This design was run with a modified .lib file in place of the original IHP SG13G2 PDK's. Gate delays, capacitances and power were changed (see the excerpt below), so these are not the results of the original IHP SG13G2. The PDK's .lef, .gds and wire RC files are unchanged.

$ cat src/rtl/regfile_write_arbiter.sv
// Two-source register-file writeback arbiter (ALU and load unit).
// Grants one source per cycle and commits its write on the next cycle, with byte masks for narrow loads.
module regfile_write_arbiter (
   input  logic        clk,
   input  logic        reset,
   input  logic        alu_req,
   input  logic [4:0]  alu_rd,
   input  logic [31:0] alu_data,
   input  logic        mem_req,
   input  logic [4:0]  mem_rd,
   input  logic [31:0] mem_data,
   input  logic [5:0]  mem_opcode,
   output logic        alu_ack,
   output logic        mem_ack,
   output logic        wr_en,
   output logic [4:0]  wr_addr,
   output logic [31:0] wr_data,
   output logic [3:0]  wr_mask,
   output logic [15:0] wr_count
);

   localparam int unsigned RD_W   = 5;
   localparam int unsigned DATA_W = 32;
   localparam int unsigned MASK_W = 4;
   localparam int unsigned OP_W   = 6;
   localparam int unsigned CNT_W  = 16;

   localparam logic [OP_W-1:0]   OP_LB    = OP_W'(6'h24);
   localparam logic [OP_W-1:0]   OP_LH    = OP_W'(6'h25);
   localparam logic [CNT_W-1:0]  CNT_MAX  = {CNT_W{1'b1}};
   localparam logic [MASK_W-1:0] MASK_ALL = {MASK_W{1'b1}};

   typedef enum logic [1:0] {
      IDLE   = 2'd0,
      WR_ALU = 2'd1,
      WR_MEM = 2'd2
   } state_t;

   state_t            state;
   state_t            next_state;
   logic              alu_first_q;
   logic              alu_first;
   logic              commit;
   logic [RD_W-1:0]   commit_rd;
   logic [DATA_W-1:0] commit_data;
   logic [MASK_W-1:0] commit_mask;
   logic [MASK_W-1:0] mem_mask;

   // State register and round-robin pointer
   always_ff @(posedge clk or posedge reset) begin
      if (reset) begin
         state       <= IDLE;
         alu_first_q <= 1'b1;
      end else begin
         state       <= next_state;
         alu_first_q <= alu_first;
      end
   end

   // Arbitration: the grant decided here is the state committed next cycle.
   // The pointer folds in the grant currently committing so a loser wins the very next cycle.
   always_comb begin
      next_state = IDLE;
      alu_ack    = 1'b0;
      mem_ack    = 1'b0;
      alu_first  = alu_first_q;
      case (state)
         WR_ALU:  alu_first = 1'b0;
         WR_MEM:  alu_first = 1'b1;
         default: alu_first = alu_first_q;
      endcase
      if (!reset) begin
         if (alu_req && mem_req) begin
            // Same destination: load goes first so the ALU value lands last
            if ((alu_rd == mem_rd) || !alu_first) next_state = WR_MEM;
            else                                  next_state = WR_ALU;
         end else if (alu_req) begin
            next_state = WR_ALU;
         end else if (mem_req) begin
            next_state = WR_MEM;
         end
      end
      alu_ack = (next_state == WR_ALU);
      mem_ack = (next_state == WR_MEM);
   end

   // Byte enables for narrow loads; data is never shifted
   always_comb begin
      mem_mask = MASK_ALL;
      if (mem_opcode == OP_LB)      mem_mask = MASK_W'(4'b0001);
      else if (mem_opcode == OP_LH) mem_mask = MASK_W'(4'b0011);
   end

   assign commit_rd   = (next_state == WR_ALU) ? alu_rd   : mem_rd;
   assign commit_data = (next_state == WR_ALU) ? alu_data : mem_data;
   assign commit_mask = (next_state == WR_ALU) ? MASK_ALL : mem_mask;
   assign commit      = (next_state != IDLE) && (commit_rd != RD_W'(0));

   // Registered write port; address/data/mask hold when nothing is written
   always_ff @(posedge clk or posedge reset) begin
      if (reset) begin
         wr_en    <= 1'b0;
         wr_addr  <= '0;
         wr_data  <= '0;
         wr_mask  <= '0;
         wr_count <= '0;
      end else begin
         wr_en <= commit;
         if (commit) begin
            wr_addr <= commit_rd;
            wr_data <= commit_data;
            wr_mask <= commit_mask;
            if (wr_count != CNT_MAX) wr_count <= wr_count + CNT_W'(1);
         end
      end
   end

endmodule

$ cat config.mk
export PLATFORM = ihp-sg13g2
export DESIGN_NAME = regfile_write_arbiter
export DESIGN_NICKNAME = d
export VERILOG_FILES = /design/src/rtl/regfile_write_arbiter.sv
export SDC_FILE = /design/constraint.sdc
export NUM_CORES = 1
export LEC_CHECK = 0
export ABC_CLOCK_PERIOD_IN_PS = 1800
export BUFFER_PORTS_ARGS = -buffer_cell sg13g2_buf_4
export CAP_MARGIN = 30
export CORE_AREA = 25 25 137 140
export CTS_CLUSTER_SIZE = 7
export DETAILED_ROUTE_END_ITERATION = 10
export DIE_AREA = 0 0 162 165
export GPL_TIMING_DRIVEN = 0
export LIB_FILES = /design/modified/sg13g2_stdcell_typ_1p20V_25C.lib
export PLACE_DENSITY = 0.71
export SYNTH_ARGS = -nofsm -noshare
export SYNTH_HDL_FRONTEND = slang
export SYNTH_SLANG_ARGS = --single-unit
$ cat constraint.sdc
create_clock -name clk -period 1.8 [get_ports clk]
set_input_delay 0 -clock clk [delete_from_list [all_inputs] [get_ports clk]]
set_output_delay 0 -clock clk [all_outputs]
set_load 0.05 [all_outputs]
$ cat ihp-sg13g2_excerpts/config.mk
# Excerpt of ihp-sg13g2/config.mk
# The design's config.mk overrides what is set with ?=.
export DONT_USE_CELLS += \
sg13g2_lgcp_1 \
sg13g2_sighold \
sg13g2_slgcp_1 \
sg13g2_dfrbp_2
export IO_PLACER_V ?= Metal2
export IO_PLACER_H ?= Metal3
export MIN_ROUTING_LAYER    ?= Metal2
export MAX_ROUTING_LAYER    ?= Metal5
$ cat ihp-sg13g2_excerpts/tech.lef
# Excerpt of ihp-sg13g2/lef/sg13g2_tech.lef
LAYER Metal1
  TYPE ROUTING ;
  DIRECTION HORIZONTAL ;
  PITCH 0.42 ;
  WIDTH 0.16 ;
END Metal1
LAYER Metal2
  TYPE ROUTING ;
  DIRECTION VERTICAL ;
  PITCH 0.48 ;
  WIDTH 0.20 ;
END Metal2
LAYER Metal3
  TYPE ROUTING ;
  DIRECTION HORIZONTAL ;
  PITCH 0.42 ;
  WIDTH 0.20 ;
END Metal3
LAYER Metal4
  TYPE ROUTING ;
  DIRECTION VERTICAL ;
  PITCH 0.48 ;
  WIDTH 0.20 ;
END Metal4
LAYER Metal5
  TYPE ROUTING ;
  DIRECTION HORIZONTAL ;
  PITCH 0.42 ;
  WIDTH 0.20 ;
END Metal5
# Excerpt of ihp-sg13g2/lef/sg13g2_stdcell.lef
SITE CoreSite
  CLASS CORE ;
  SIZE 0.48 BY 3.78 ;
END CoreSite
$ cat ihp-sg13g2_excerpts/setRC.tcl
# Excerpt of ihp-sg13g2/setRC.tcl
# kohm/um and pF/um, for estimates until the routed wires are extracted.
set_layer_rc -layer Metal2 -resistance 2.53519E-03 -capacitance 1.69121E-04
set_layer_rc -layer Metal3 -resistance 1.54329E-03 -capacitance 1.82832E-04
set_layer_rc -layer Metal4 -resistance 6.31424E-04 -capacitance 1.66454E-04
set_layer_rc -layer Metal5 -resistance 6.84051E-04 -capacitance 8.57431E-05
set_wire_rc -signal -resistance 2.07259E-03 -capacitance 1.73072E-04
set_wire_rc -clock -resistance 2.48603E-03 -capacitance 1.44812E-04
$ cat ihp-sg13g2_excerpts/modified/cells.lib
/* Modified .lib (not the original IHP SG13G2 values) */
/* Excerpt of the modified library that the flow read. It holds, for a selection of cell families,
   the type with the most instances after synthesis of run 1. Some cells of the worst setup path
   after synthesis of run 1 are included. Some of that path's arcs have their delay table, with only
   the index points near the path's slews and loads. Of an arc's conditions, only those that set its
   delay on the path are kept. Further tables are examples, with their first few index points only.
   Other cells, attributes and tables are omitted. */
/* /design/modified/sg13g2_stdcell_typ_1p20V_25C.lib (modified) */
library (sg13g2_stdcell_typ_1p20V_25C) {
  delay_model : table_lookup;
  capacitive_load_unit (1,pf);
  leakage_power_unit : "1pW";
  time_unit : "1ns";
  voltage_unit : "1V";
  input_threshold_pct_fall : 50;
  input_threshold_pct_rise : 50;
  nom_voltage : 1.2;
  output_threshold_pct_fall : 50;
  output_threshold_pct_rise : 50;
  slew_lower_threshold_pct_fall : 20;
  slew_lower_threshold_pct_rise : 20;
  slew_upper_threshold_pct_fall : 80;
  slew_upper_threshold_pct_rise : 80;
  power_lut_template (POWER_7x7ds1) {
    variable_1 : input_transition_time;
    variable_2 : total_output_net_capacitance;
  }
  lu_table_template (TIMING_DELAY_7x7ds1) {
    variable_1 : input_net_transition;
    variable_2 : total_output_net_capacitance;
  }
  power_lut_template (passive_POWER_7x1ds1) {
    variable_1 : input_transition_time;
  }
  cell (sg13g2_a21oi_1) {
    area : 9.072;
    cell_leakage_power : 130.504;
    pin (Y) {
      direction : "output";
      function : "!((A1*A2)+B1)";
      timing () {
        related_pin : "A1";
        timing_sense : negative_unate;
        timing_type : combinational;
        cell_rise (TIMING_DELAY_7x7ds1) {
          index_1 ("0.0186, 0.0966");
          index_2 ("0.001, 0.0234, 0.039");
          values ( \
            "0.0440956, 0.167981, 0.252612", \
            "0.0682889, 0.198492, 0.283522" \
          );
        }
      }
    }
    pin (A1) {
      direction : "input";
      capacitance : 0.00265225;
    }
    pin (A2) {
      direction : "input";
      capacitance : 0.00268355;
    }
    pin (B1) {
      direction : "input";
      capacitance : 0.0025329;
    }
  }
  cell (sg13g2_and2_1) {
    area : 9.072;
    cell_leakage_power : 185.774;
    pin (X) {
      direction : "output";
      function : "(A*B)";
      timing () {
        related_pin : "B";
        timing_sense : positive_unate;
        timing_type : combinational;
        cell_rise (TIMING_DELAY_7x7ds1) {
          index_1 ("0.0186, 0.0966");
          index_2 ("0.001, 0.0234");
          values ( \
            "0.116218, 0.229119", \
            "0.166922, 0.281119" \
          );
        }
      }
    }
    pin (A) {
      direction : "input";
      capacitance : 0.00277139;
    }
    pin (B) {
      direction : "input";
      capacitance : 0.00276437;
    }
  }
  cell (sg13g2_and4_1) {
    area : 14.5152;
    pin (X) {
      direction : "output";
      function : "(A*B*C*D)";
      timing () {
        related_pin : "B";
        timing_sense : positive_unate;
        timing_type : combinational;
        cell_rise (TIMING_DELAY_7x7ds1) {
          index_1 ("0.0966, 0.174, 0.3294, 0.6408");
          index_2 ("0.001, 0.0234");
          values ( \
            "0.257555, 0.394494", \
            "0.296118, 0.435453", \
            "0.356023, 0.500197", \
            "0.444163, 0.598108" \
          );
        }
      }
    }
    pin (A) {
      direction : "input";
      capacitance : 0.00258305;
    }
    pin (B) {
      direction : "input";
      capacitance : 0.00272041;
    }
    pin (C) {
      direction : "input";
      capacitance : 0.0027154;
    }
    pin (D) {
      direction : "input";
      capacitance : 0.00272407;
    }
  }
  cell (sg13g2_buf_4) {
    area : 14.5152;
    pin (X) {
      direction : "output";
      function : "A";
      timing () {
        related_pin : "A";
        timing_sense : positive_unate;
        timing_type : combinational;
        cell_fall (TIMING_DELAY_7x7ds1) {
          index_1 ("0.0966, 0.174, 0.3294");
          index_2 ("0.001, 0.0936");
          values ( \
            "0.156757, 0.259136", \
            "0.195504, 0.301159", \
            "0.250641, 0.363901" \
          );
        }
      }
    }
    pin (A) {
      direction : "input";
      capacitance : 0.00285066;
    }
  }
  cell (sg13g2_buf_8) {
    area : 23.5872;
    cell_leakage_power : 1177.57;
    pin (X) {
      direction : "output";
      function : "A";
    }
    pin (A) {
      direction : "input";
      capacitance : 0.00659565;
    }
  }
  cell (sg13g2_dfrbpq_1) {
    area : 48.9888;
    cell_leakage_power : 423.728;
    pin (Q) {
      direction : "output";
      function : "IQ";
      timing () {
        related_pin : "CLK";
        timing_sense : non_unate;
        timing_type : rising_edge;
        cell_rise (TIMING_DELAY_7x7ds1) {
          index_1 ("0.0186, 0.0966");
          index_2 ("0.039, 0.0648");
          values ( \
            "0.225141, 0.286231", \
            "0.257664, 0.318449" \
          );
        }
      }
    }
    pin (CLK) {
      direction : "input";
      capacitance : 0.00202187;
      internal_power () {
        rise_power (passive_POWER_7x1ds1) {
          index_1 ("0.0186, 0.0966, 0.174");
          values ( \
            "0.013698, 0.013219, 0.0132518" \
          );
        }
      }
    }
    pin (D) {
      direction : "input";
      capacitance : 0.00103632;
    }
    pin (RESET_B) {
      direction : "input";
      capacitance : 0.00371326;
    }
    ff (IQ,IQN) {
      clear : "RESET_B'";
      clocked_on : "CLK";
      next_state : "D";
    }
  }
  cell (sg13g2_inv_1) {
    area : 5.4432;
    cell_leakage_power : 89.4645;
    pin (Y) {
      direction : "output";
      function : "!(A)";
      timing () {
        related_pin : "A";
        timing_sense : negative_unate;
        timing_type : combinational;
        cell_rise (TIMING_DELAY_7x7ds1) {
          index_1 ("0.0186, 0.0966");
          index_2 ("0.001, 0.0234");
          values ( \
            "0.0273511, 0.112913", \
            "0.0529784, 0.169414" \
          );
        }
      }
    }
    pin (A) {
      direction : "input";
      capacitance : 0.00266673;
    }
  }
  cell (sg13g2_mux2_1) {
    area : 18.144;
    cell_leakage_power : 453.264;
    pin (X) {
      direction : "output";
      function : "(!S*A0)+(S*A1)";
      timing () {
        related_pin : "A0";
        timing_sense : positive_unate;
        timing_type : combinational;
        cell_rise (TIMING_DELAY_7x7ds1) {
          index_1 ("0.0186, 0.0966");
          index_2 ("0.001, 0.0234, 0.039");
          values ( \
            "0.0738744, 0.139909, 0.181417", \
            "0.107082, 0.173428, 0.215026" \
          );
        }
      }
      internal_power () {
        related_pin : "S";
        rise_power (POWER_7x7ds1) {
          index_1 ("0.0186, 0.0966, 0.174");
          index_2 ("0.001, 0.0234, 0.039");
          values ( \
            "0.008986, 0.0093628, 0.00939002", \
            "0.00889558, 0.00925326, 0.00931108", \
            "0.00886469, 0.00915228, 0.00921327" \
          );
        }
      }
    }
    pin (A0) {
      direction : "input";
      capacitance : 0.00205761;
    }
    pin (A1) {
      direction : "input";
      capacitance : 0.00213461;
    }
    pin (S) {
      direction : "input";
      capacitance : 0.00373723;
    }
  }
  cell (sg13g2_nand4_1) {
    area : 10.8864;
    cell_leakage_power : 85.1618;
    pin (Y) {
      direction : "output";
      function : "!(A*B*C*D)";
      timing () {
        related_pin : "D";
        timing_sense : negative_unate;
        timing_type : combinational;
        cell_rise (TIMING_DELAY_7x7ds1) {
          index_1 ("0.0186, 0.0966");
          index_2 ("0.001, 0.0234, 0.039");
          values ( \
            "0.0375945, 0.110128, 0.158707", \
            "0.0743364, 0.158353, 0.207417" \
          );
        }
      }
    }
    pin (A) {
      direction : "input";
      capacitance : 0.00295716;
    }
    pin (B) {
      direction : "input";
      capacitance : 0.00310065;
    }
    pin (C) {
      direction : "input";
      capacitance : 0.00311994;
    }
    pin (D) {
      direction : "input";
      capacitance : 0.00308932;
    }
  }
  cell (sg13g2_nor2_1) {
    area : 7.2576;
    cell_leakage_power : 126.044;
    pin (Y) {
      direction : "output";
      function : "!(A+B)";
      timing () {
        related_pin : "B";
        timing_sense : negative_unate;
        timing_type : combinational;
        cell_fall (TIMING_DELAY_7x7ds1) {
          index_1 ("0.0186, 0.0966, 0.174");
          index_2 ("0.001, 0.0234");
          values ( \
            "0.0214999, 0.0722658", \
            "0.0423326, 0.117385", \
            "0.0534527, 0.151074" \
          );
        }
      }
    }
    pin (A) {
      direction : "input";
      capacitance : 0.00310149;
    }
    pin (B) {
      direction : "input";
      capacitance : 0.00297744;
    }
  }
  cell (sg13g2_o21ai_1) {
    area : 9.072;
    cell_leakage_power : 131.706;
    pin (Y) {
      direction : "output";
      function : "!((A1+A2)*B1)";
      timing () {
        related_pin : "A1";
        timing_sense : negative_unate;
        timing_type : combinational;
        cell_rise (TIMING_DELAY_7x7ds1) {
          index_1 ("0.0186, 0.0966");
          index_2 ("0.001, 0.0234, 0.039");
          values ( \
            "0.0568153, 0.190083, 0.281336", \
            "0.0810461, 0.217627, 0.309121" \
          );
        }
      }
    }
    pin (A1) {
      direction : "input";
      capacitance : 0.00289953;
    }
    pin (A2) {
      direction : "input";
      capacitance : 0.00287292;
    }
    pin (B1) {
      direction : "input";
      capacitance : 0.00276028;
    }
  }
  cell (sg13g2_xnor2_1) {
    area : 14.5152;
    cell_leakage_power : 212.296;
    pin (Y) {
      direction : "output";
      function : "!(A^B)";
      timing () {
        related_pin : "B";
        timing_sense : positive_unate;
        timing_type : combinational;
        when : "A";
        cell_fall (TIMING_DELAY_7x7ds1) {
          index_1 ("0.0186, 0.0966");
          index_2 ("0.001, 0.0234, 0.039");
          values ( \
            "0.115104, 0.261104, 0.362899", \
            "0.166333, 0.316194, 0.418341" \
          );
        }
      }
      internal_power () {
        related_pin : "B";
        rise_power (POWER_7x7ds1) {
          index_1 ("0.0186, 0.0966, 0.174");
          index_2 ("0.001, 0.0234, 0.039");
          values ( \
            "0.00628418, 0.00625806, 0.00611549", \
            "0.0060178, 0.00614234, 0.00611208", \
            "0.00602221, 0.00615336, 0.00610992" \
          );
        }
      }
    }
    pin (A) {
      direction : "input";
      capacitance : 0.00399147;
    }
    pin (B) {
      direction : "input";
      capacitance : 0.0036127;
    }
  }
}
# results with the modified .lib
# Cells and area after synthesis of run 1, for the excerpt's cell types
# synth_cell_usage
cell_type,n,total_area_um2
mux2_1,77,1397.1
dfrbpq_1,60,2939.3
xnor2_1,15,217.7
nand4_1,13,141.5
inv_1,11,59.9
nor2_1,8,58.1
buf_8,4,94.3
and2_1,4,36.3
and4_1,3,43.5
buf_4,3,43.5
o21ai_1,3,27.2
a21oi_1,2,18.1
other types (13),40,402.8
all cells,243,5479.5

# Slew, load and delay along the worst setup path after synthesis of run 1
# Ideal clock, no wire load.
# synth_launch
kind,register to register
launch_clk_at_ns,0.0000
# synth_arcs
cell_type,arc,edges,in_slew_ns,load_cap_pF,cell_delay_ns
dfrbpq_1,CLK->Q,rise->rise,0.0000,0.0624,0.2729
and4_1,B->X,rise->rise,0.2205,0.0060,0.3456
and2_1,B->X,rise->rise,0.0900,0.0097,0.2068
nand4_1,C->Y,rise->fall,0.0940,0.0146,0.2362
buf_4,A->X,fall->fall,0.2367,0.0298,0.2515
nand4_1,D->Y,fall->rise,0.0715,0.0030,0.0699
nor2_1,B->Y,rise->fall,0.0618,0.0036,0.0405
xnor2_1,B->Y,fall->fall,0.0290,0.0010,0.1222
# synth_capture
t_arrival_ns,1.5456
t_required_ns,1.6894
path_slack_ns,0.1437

# results with the modified .lib
==> metrics.cfg, run 1 <==
[route]
routed_wl_um = 16000
metal2Wirelength_um = 9320
wl_metal4_um = 185
wl_metal3_um = 6540
antenna_left = 0
avgViaCountPerCell = 5.30
wire_per_inst_um = 30.3
drcViolationCount = 0
drt_iter0_markers = 73
firstDrtPassIters = 4
vias = 2809

[timing]
skew_ns = 0.00268
finalCritPeriodShare = 0.940
worst_pin_slew_ns = 0.330
relSlewSlack = 0.868
fmax_mhz = 591
finalSetupViolCount = 0
period_minus_slack_ns = 1.69
drv_slew = 0
hold_violations = 0
drv_fanout = 1

[floorplanning]
die_w_um = 162
placementRows = 30
core_area_um2 = 12600
die_h_um = 165
ios = 144
taps = 0
initial_utilization = 0.434
dieArea_um2 = 26700

[clock_tree]
clk_latency_ns = 0.50
clockBufferDepth = 2
cts_buffers = 17
cts_root_buffer = buf_4
cts_sinks = 60
htreeDepth = 4
cts_tree = done
path_clk_slew_ns = 0.05

[finish]
layout_common_cells = 151 x buf_4, 82 x dlygate4sd3_1, 77 x mux2_1, 60 x dfrbpq_1, 38 x buf_1
fin_cells = 530
layout_commonest_cell = buf_4
drive_gt1_frac = 0.345
area_growth_pct = 77.0
fin_nets = 612
insertedDiodeCount = 0
fin_util = 0.768

[setup_path]
path_cells = and4_1 -> and2_2 -> nand4_1 -> buf_4 -> buf_4 -> nand4_1 -> nor2_1 -> xnor2_1
cp_top_family = simple AND/OR/NAND/NOR gates
worst-path-buf-inv = 2
cp_data_required_time_ns = 2.20
critPathMaxStageDelay_ns = 0.34
slowest_stage = and4_1
crit_fanout = 8
start_kind = flop
worstSetupPathType = flop to flop
endpoint_kind = flop
crit_arrival_ns = 2.09

[pwr]
leakagePower_uw = 0.398
ir_drop_mv = 7.20
pwr_density_cell_nw_per_um2 = 551

[global_route]
grt_use_metal4 = 0
grt_pass1_wl_um = 23300
grt_use_total = 0.0827
top_usage_layer = Metal2
grt_max_degree = 17
gr-total-overflow = 0
grt_antenna_before_repair = 0
gr-usage-metal3 = 0.122
grt_pass1_vias = 3049
grt.metal2_usage = 0.221

[logic_synthesis]
synth_cells = 243
syn_area_um2 = 5480
avgSynthCellArea_um2 = 22.5
yosys_register_bits = 60
synth-main-ff-cell = dfrbpq_1
synth_nets = 327
yosysSeqAreaShare = 0.536
yosysUniqueCellTypes = 25
yosys_warnings = 1

[placement]
post-dp-hpwl_um = 11400
gp_congestion = 0.594
dp.cells = 407
numPortBuffers = 143

[flow_run]
cap_viol_max_count = 0

[outcome]
violations = max-fanout violations
status = finished, violations left

[min_path]
hold_path.class = primary input to flop

==> what timing repair did <==
item | 4_1_cts | 5_1_grt
resized for setup | 14 | 4
hold buffers | 82 | 0
setup endpoints to repair | 58 | 51
setup buffers | 7 | 15
endpoints found under the hold margin | 43 | 0
gates cloned | 0 | 0
pin swaps | 3 | 6
==> power by group <==
part	switching, uW	internal (uW)
logic	576	789
clock network	314	1040
registers	89.5	2540
==> routing by layer <==
metal / vias up / share of wire
Metal3: 31 / 0.41
Metal5: - / 0
Metal2: 1290 / 0.58
Metal1: 1488 / -
Metal4: 0 / 0.012
==> registers in the layout, indices dropped and copies added (netlist names) <==
name         count
wr_data         32
wr_en            1
wr_count        16
wr_addr          5
state            2
wr_mask          3
alu_first_q      1
==> worst reg2reg max path, delay by kind of cell (launching register included) <==
kind | cells | stage delay (ns)
xor+xnor | 1 | 0.14
buf+inv | 2 | 0.37
flops | 1 | 0.21
simple gates | 5 | 0.87
==> cells in the mapped netlist, types with 4 or more instances <==
| library cell | n | area [um^2] |
|---|---|---|
| and2_1 | 4 | 36.3 |
| xnor2_1 | 15 | 218 |
| inv_1 | 11 | 59.9 |
| nand2_1 | 4 | 29.0 |
| nand2b_1 | 4 | 36.3 |
| nor4_1 | 4 | 43.5 |
| nand3_1 | 9 | 81.6 |
| mux2_1 | 77 | 1400 |
| buf_8 | 4 | 94.3 |
| xor2_1 | 4 | 58.1 |
| nand4_1 | 13 | 142 |
| dfrbpq_1 | 60 | 2940 |
| nor2_1 | 8 | 58.1 |
==> logic make-up (layout without fill, tap and decap cells) <==
kind of cell / count (synthesis) / after routing / synth area share
xor+xnor: 19 / 19 / 0.0503
simple gates: 56 / 56 / 0.100
flops: 60 / 60 / 0.536
compound gates: 7 / 7 / 0.0132
mux: 77 / 77 / 0.255
buf+inv: 24 / 311 / 0.0450
==> final timing paths <==
path                             startpoint          end  depth (start not counted)  slack (ns)
worst max-delay path            wr_count[9]  wr_count[8]                          8        0.11
worst min-delay path                mem_req  wr_count[2]                          6        0.04
worst max register to register  wr_count[9]  wr_count[8]                          8        0.11
worst min register to register   wr_mask[1]   wr_mask[1]                          2        0.27
max in group asynchronous             reset   wr_data[6]                          5        1.01
min in group asynchronous             reset   wr_addr[4]                          4        0.23
==> per-stage QoR <==
stage	hold WS [ns]	instance area, um^2	setup TNS [ns]	power [uW]	worst slack (ns)
floorplan	0.104	5480	0	3260	0.144
finish	0.0381	9700	0	5350	0.109
CTS	0.0158	9580	0	5360	0.00197
global route	0.0492	9700	-0.0796	5510	-0.0424
detailed placement	0.222	7710	-21.79	3840	-0.534
global placement	0.220	7560	-3.90	3820	-0.559
==> area by class of cell <==
type	count	area [um^2]
clock buffer	21	428
timing repair buffer	267	3800
inverter	11	59.9
buffer	12	178
fill	482	2930
multi-input combinational	159	2300
sequential	60	2940
No activity file was read; power rests on OpenSTA's default activity.
==> run 2, diff against run 1 <==
Settings changed: ABC_CLOCK_PERIOD_IN_PS 1800 to 1400, CORE_AREA 25 25 137 140 to 25 25 138 141, DIE_AREA 0 0 162 165 to 0 0 163 166, PLACE_DENSITY 0.71 to 0.72, SLEW_MARGIN set to 20.
Clock period 1.8 ns to 1.4 ns, I/O delays scaled along.
# results with the modified .lib
==> run 2 against run 1 <==
Compared with the run above: the run ends with max-fanout violations, negative setup slack unresolved; fmax is 3.0% higher; sequential power up 29%; sequential cell count stayed put.
==> metrics.cfg, run 2 (synthesis gave the netlist of run 1 again) <==
[finish]
fin_util = 0.804
area_growth_pct = 86.8
top_register = wr_data
reg_top3 = wr_data x32, wr_count x16, wr_addr x5
fin_nets = 617
drive_gt1_frac = 0.383
insertedDiodeCount = 0
layout_common_cells = 144 x buf_4, 84 x dlygate4sd3_1, 75 x mux2_1, 50 x dfrbpq_1, 42 x buf_1
multi_input_area_um2 = 2320
n_fill_cell = 438
regArea_um2 = 2960
layout_commonest_cell = buf_4
largest_reg_flops = 32

[setup_path]
cp_data_required_time_ns = 1.80
cp_top_family = buffers and inverters
worst_path_most_repeated_cell = buf_16
worstSetupPathType = flop to flop
crit_fanout = 8
worstReg2RegEnd = wr_data[17]
crit_arrival_ns = 2.04
regToRegSetupSlack_ns = -0.24
critPathMaxStageDelay_ns = 0.22
path_cells = nand2b_1 -> a221oi_1 -> o21ai_1 -> buf_16 -> mux2_2 -> nand2_2 -> buf_8 -> buf_16 -> mux2_1
endpoint_kind = flop
r2r_cells = 9
start_kind = flop
slowest_stage = buf_8
worst-path-buf-inv = 3
r2r_start = alu_first_q

[min_path]
min_to = wr_mask[1]
holdCritStartpoint = alu_rd[0]
hold_path.class = primary input to flop
min_path_cells = 5

[floorplanning]
dieArea_um2 = 27100
taps = 0
core_area_um2 = 12700
die_w_um = 163
ios = 144
placementRows = 30
die_h_um = 166
initial_utilization = 0.430

[route]
drcViolationCount = 0
antenna_left = 0
vias = 2946
wl_metal3_um = 6790
firstDrtPassIters = 4
drt_iter0_markers = 139
metal2Wirelength_um = 10200
avgViaCountPerCell = 5.40
wire_per_inst_um = 31.4
wl_metal4_um = 159
top_layer_used = Metal5
routed_wl_um = 17200

[clock_tree]
path_clk_slew_ns = 0.05
cts_tree = done
cts_buffers = 17
htreeDepth = 4
cts_root_buffer = buf_4
cts_sinks = 60
clockBufferDepth = 2
clk_latency_ns = 0.50

[global_route]
grt_antenna_before_repair = 0
grt_pass1_vias = 3307
grt_max_degree = 17
grt_use_total = 0.0881
grt_pass1_wl_um = 25900
gr-total-overflow = 0

[timing]
period_minus_slack_ns = 1.64
worst_pin_slew_ns = 0.308
hold_violations = 0
drv_slew = 0
fmax_mhz = 609
skew_ns = 0.00543
drv_fanout = 1
finalCritPeriodShare = 1.17
whs_ns = 0.0138
worst_slack_ns = -0.242
relSlewSlack = 0.877
rsz0062_at_grt = true
finalSetupViolCount = 58

[pwr]
clkPwrFrac = 0.267
switching_power_uw = 1340
pwr_density_cell_nw_per_um2 = 700
ir_drop_mv = 18.4
p_total_uw = 7170
combPwrFrac = 0.259
p_sw_frac = 0.186
p_seq_frac = 0.475
internal-power_uw = 5830
leakagePower_uw = 0.398

[outcome]
status = finished, violations left
violations = max-fanout violations, negative setup slack

[placement]
place_ws_ns = -0.882
gp_congestion = 0.584
numPortBuffers = 143
post-dp-hpwl_um = 11700

[flow_run]
cap_viol_max_count = 0

[run 2: cell count changes in the layout (fill, tap and decap cells not counted), moves of 2 or more]
cell and change:
dfrbpq_2 +10, buf_1 +4, inv_2 +2, buf_16 +7
inv_1 -3, dfrbpq_1 -10, buf_4 -7, mux2_1 -2
buf_8 +8, dlygate4sd3_1 +2, mux2_2 +2
[run 2: worst max-delay path by stage]
stage | start | endpoint | slack (ns) | cells past startpoint
global route | alu_first_q | wr_data[16] | -0.37 | 9
finish | alu_first_q | wr_data[17] | -0.24 | 9
CTS | state[0] | wr_data[6] | -0.28 | 10
global placement | wr_count[0] | wr_count[8] | -0.37 | 7
detailed placement | alu_first_q | wr_data[3] | -0.88 | 10
floorplan | wr_count[9] | wr_count[8] | -0.17 | 7
[run 2: final cells by class]
cell class                      count  share of cell area
Timing Repair Buffer              273               0.409
Buffer                             11              0.0197
Inverter                           11             0.00674
Multi-Input combinational cell    159               0.226
Sequential cell                    60               0.289
Clock buffer                       32              0.0496
[run 2: power by group through the flow]
stage	clock network (uW)	logic, uW	registers, uW
after floorplan	0	347	3870
after global placement	0	1510	3430
after detailed placement	0	1540	3440
after CTS	1930	1840	3400
after global routing	2020	1940	3430
final	1910	1850	3400
[run 2: metal layers]
metal | vias to the layer above | GRT usage
Metal1 | 1514 | -
Metal5 | - | 0
Metal2 | 1387 | 0.240
Metal3 | 43 | 0.124
Metal4 | 2 | 0
[run 2: timing repair]
action                                  in CTS  in global routing
hold buffers                                85                  0
endpoints found under the hold margin       42                  0
pin swaps                                   21                 12
endpoints found under the setup margin      59                 59
setup buffers                               19                  6
resized for setup                           51                  7
[run 2: tightest hold or removal path: cells and delay by family]
family | cells | cell delay [ns]
and+or+nand+nor | 2 | 0.14
buffers and inverters | 1 | 0.10
muxes | 1 | 0.18
AOI/OAI and AO/OA | 1 | 0.03
[run 2: metrics by stage]
step                setup TNS (ns)  instance area (um^2)  instances
floorplan                    -3.14                  5540        243
global placement            -13.83                  7610        386
detailed placement          -42.60                  7760        406
CTS                         -12.52                 10200        541
global route                -18.05                 10200        546
finish                      -11.20                 10200        546
==> run 3, diff against run 2 <==
Settings changed: ABC_CLOCK_PERIOD_IN_PS 1400 to 1520, CORE_AREA 25 25 138 141 to 25 25 132 135, DIE_AREA 0 0 163 166 to 0 0 157 160, PLACE_DENSITY 0.72 to 0.77.
Clock period 1.4 ns to 1.52 ns, I/O delays scaled along.
# results with the modified .lib
==> run 3 against run 2 <==
Compared with the run above: the flow still finishes with violations (max-fanout violations, negative setup slack); global-route usage rose by 1.6 points; largest cell class unchanged; setup slack improved by 0.11 ns; die area fell by 7.2%; sequential share of layout area rose by 0.27 points; clock-buffer cell count fell by 3; clock power fell by 9%; non-clock buffer count fell by 1; design area fell by 0.87%; critical endpoint is now wr_data[8]; first-iteration DRC count rose by 120%.
==> metrics.cfg, run 3 (synthesis gave the netlist of run 1 again) <==
[floorplanning]
core_area_um2 = 11300
taps = 0
die_h_um = 160
ios = 144
dieArea_um2 = 25100
die_w_um = 157
placementRows = 28
initial_utilization = 0.486

[setup_path]
crit_arrival_ns = 2.04
worstReg2RegEnd = wr_data[8]
regToRegSetupSlack_ns = -0.13
crit_start = alu_first_q
worstSetupPathType = flop to flop
r2r_cells = 9
cp_data_required_time_ns = 1.91
slowest_stage = buf_8
critPathMaxStageDelay_ns = 0.21
r2r_start = alu_first_q
start_kind = flop
crit_fanout = 8
endpoint_kind = flop
path_cells = nand2b_1 -> a221oi_1 -> o21ai_1 -> buf_8 -> mux2_1 -> nand2_2 -> buf_8 -> buf_16 -> mux2_1

[route]
routed_wl_um = 19500
drt_iter0_markers = 305
antenna_left = 0
avgViaCountPerCell = 5.72
drcViolationCount = 0
wire_per_inst_um = 35.9
vias = 3100
firstDrtPassIters = 4

[timing]
period_minus_slack_ns = 1.65
worst_pin_slew_ns = 0.300
hold_violations = 0
rsz0062_at_grt = true
drv_slew = 0
worst_slack_ns = -0.131
finalSetupViolCount = 54
finalCritPeriodShare = 1.09
skew_ns = 0.00684
fmax_mhz = 606
drv_fanout = 1
relSlewSlack = 0.880

[finish]
layout_commonest_cell = buf_4
multi_input_area_um2 = 2300
top_register = wr_data
n_fill_cell = 271
regArea_um2 = 2960
insertedDiodeCount = 0
largest_reg_flops = 32
fin_nets = 616
reg_top3 = wr_data x32, wr_count x16, wr_addr x5
area_growth_pct = 85.2
fin_util = 0.900
drive_gt1_frac = 0.384
layout_common_cells = 146 x buf_4, 84 x dlygate4sd3_1, 77 x mux2_1, 49 x dfrbpq_1, 37 x buf_1

[clock_tree]
clk_latency_ns = 0.50
clockBufferDepth = 2
cts_root_buffer = buf_4
cts_sinks = 60
htreeDepth = 4
path_clk_slew_ns = 0.05
cts_tree = done
cts_buffers = 17

[pwr]
leakagePower_uw = 0.310
ir_drop_mv = 9.88
pwr_density_cell_nw_per_um2 = 651

[global_route]
grt_pass1_wl_um = 27600
grt_max_degree = 17
grt_use_total = 0.104
gr-total-overflow = 0
grt_pass1_vias = 3304
grt_antenna_before_repair = 0

[min_path]
min_to = wr_count[0]
hold_path.class = primary input to flop
holdCritStartpoint = reset
min_path_cells = 5

[placement]
place_ws_ns = -0.720
post-dp-hpwl_um = 11500
gp_congestion = 0.613
numPortBuffers = 143

[outcome]
violations = max-fanout violations, negative setup slack
status = finished, violations left

[flow_run]
cap_viol_max_count = 0

run 3: cell types whose count changed in the layout (fill, tap and decap cells not counted), sizes merged:
cell | previous run | this run
buf | 231 | 228
dlygate4sd2 | 1 | 0
run 3: worst max-delay path by stage:
stage / to / slack, ns
5_1_grt: wr_data[8] / -0.22
3_5_place_dp: wr_count[12] / -0.72
6_report: wr_data[8] / -0.13
3_3_place_gp: wr_count[12] / -0.26
4_1_cts: alu_ack / -0.08
2_1_floorplan: wr_count[8] / -0.06
run 3: worst max-delay path, delay by kind of cell (launching register included):
kind	cells	cell delay, ns
multiplexers	2	0.32
flip-flops	1	0.16
buffers and inverters	3	0.52
AO/OA/AOI/OAI	2	0.26
AND/OR/NAND/NOR	2	0.28
run 3: report_power, final:
part,internal (uW),switching [uW]
combinational,985,739
sequential,3020,125
clock,1320,422
total,5330,1280
run 3: through the flow:
| step | cell area [um^2] | TNS (ns) | hold slack [ns] | total power, uW | cells |
|---|---|---|---|---|---|
| floorplan | 5510 | -0.306 | 0.104 | 3870 | 243 |
| global placement | 7580 | -9.09 | 0.203 | 4550 | 386 |
| detailed placement | 7740 | -33.17 | 0.205 | 4580 | 407 |
| CTS | 10000 | -2.20 | 0.00831 | 6540 | 539 |
| global route | 10100 | -9.50 | 0.0540 | 6820 | 542 |
| finish | 10100 | -4.30 | 0.0450 | 6610 | 542 |
run 3: layout make-up:
type / count / share of cell area
inverter: 11 / 0.00679
sequential: 60 / 0.292
buffer: 12 / 0.0213
multi-input combinational: 159 / 0.227
clock buffer: 29 / 0.0479
timing repair buffer: 271 / 0.406
run 3: per-layer routing:
metal	part of all wire	routed length (um)	track usage
Metal2	0.54	10500	0.271
Metal3	0.42	8090	0.152
Metal4	0.045	883	0.00536
Metal5	0	0	0
run 3: what timing repair did:
item | CTS | global route
resized for setup | 36 | 16
setup endpoints to repair | 58 | 66
setup buffers | 21 | 5
pin swaps | 16 | 18
hold buffers | 84 | 0
endpoints found under the hold margin | 45 | 0
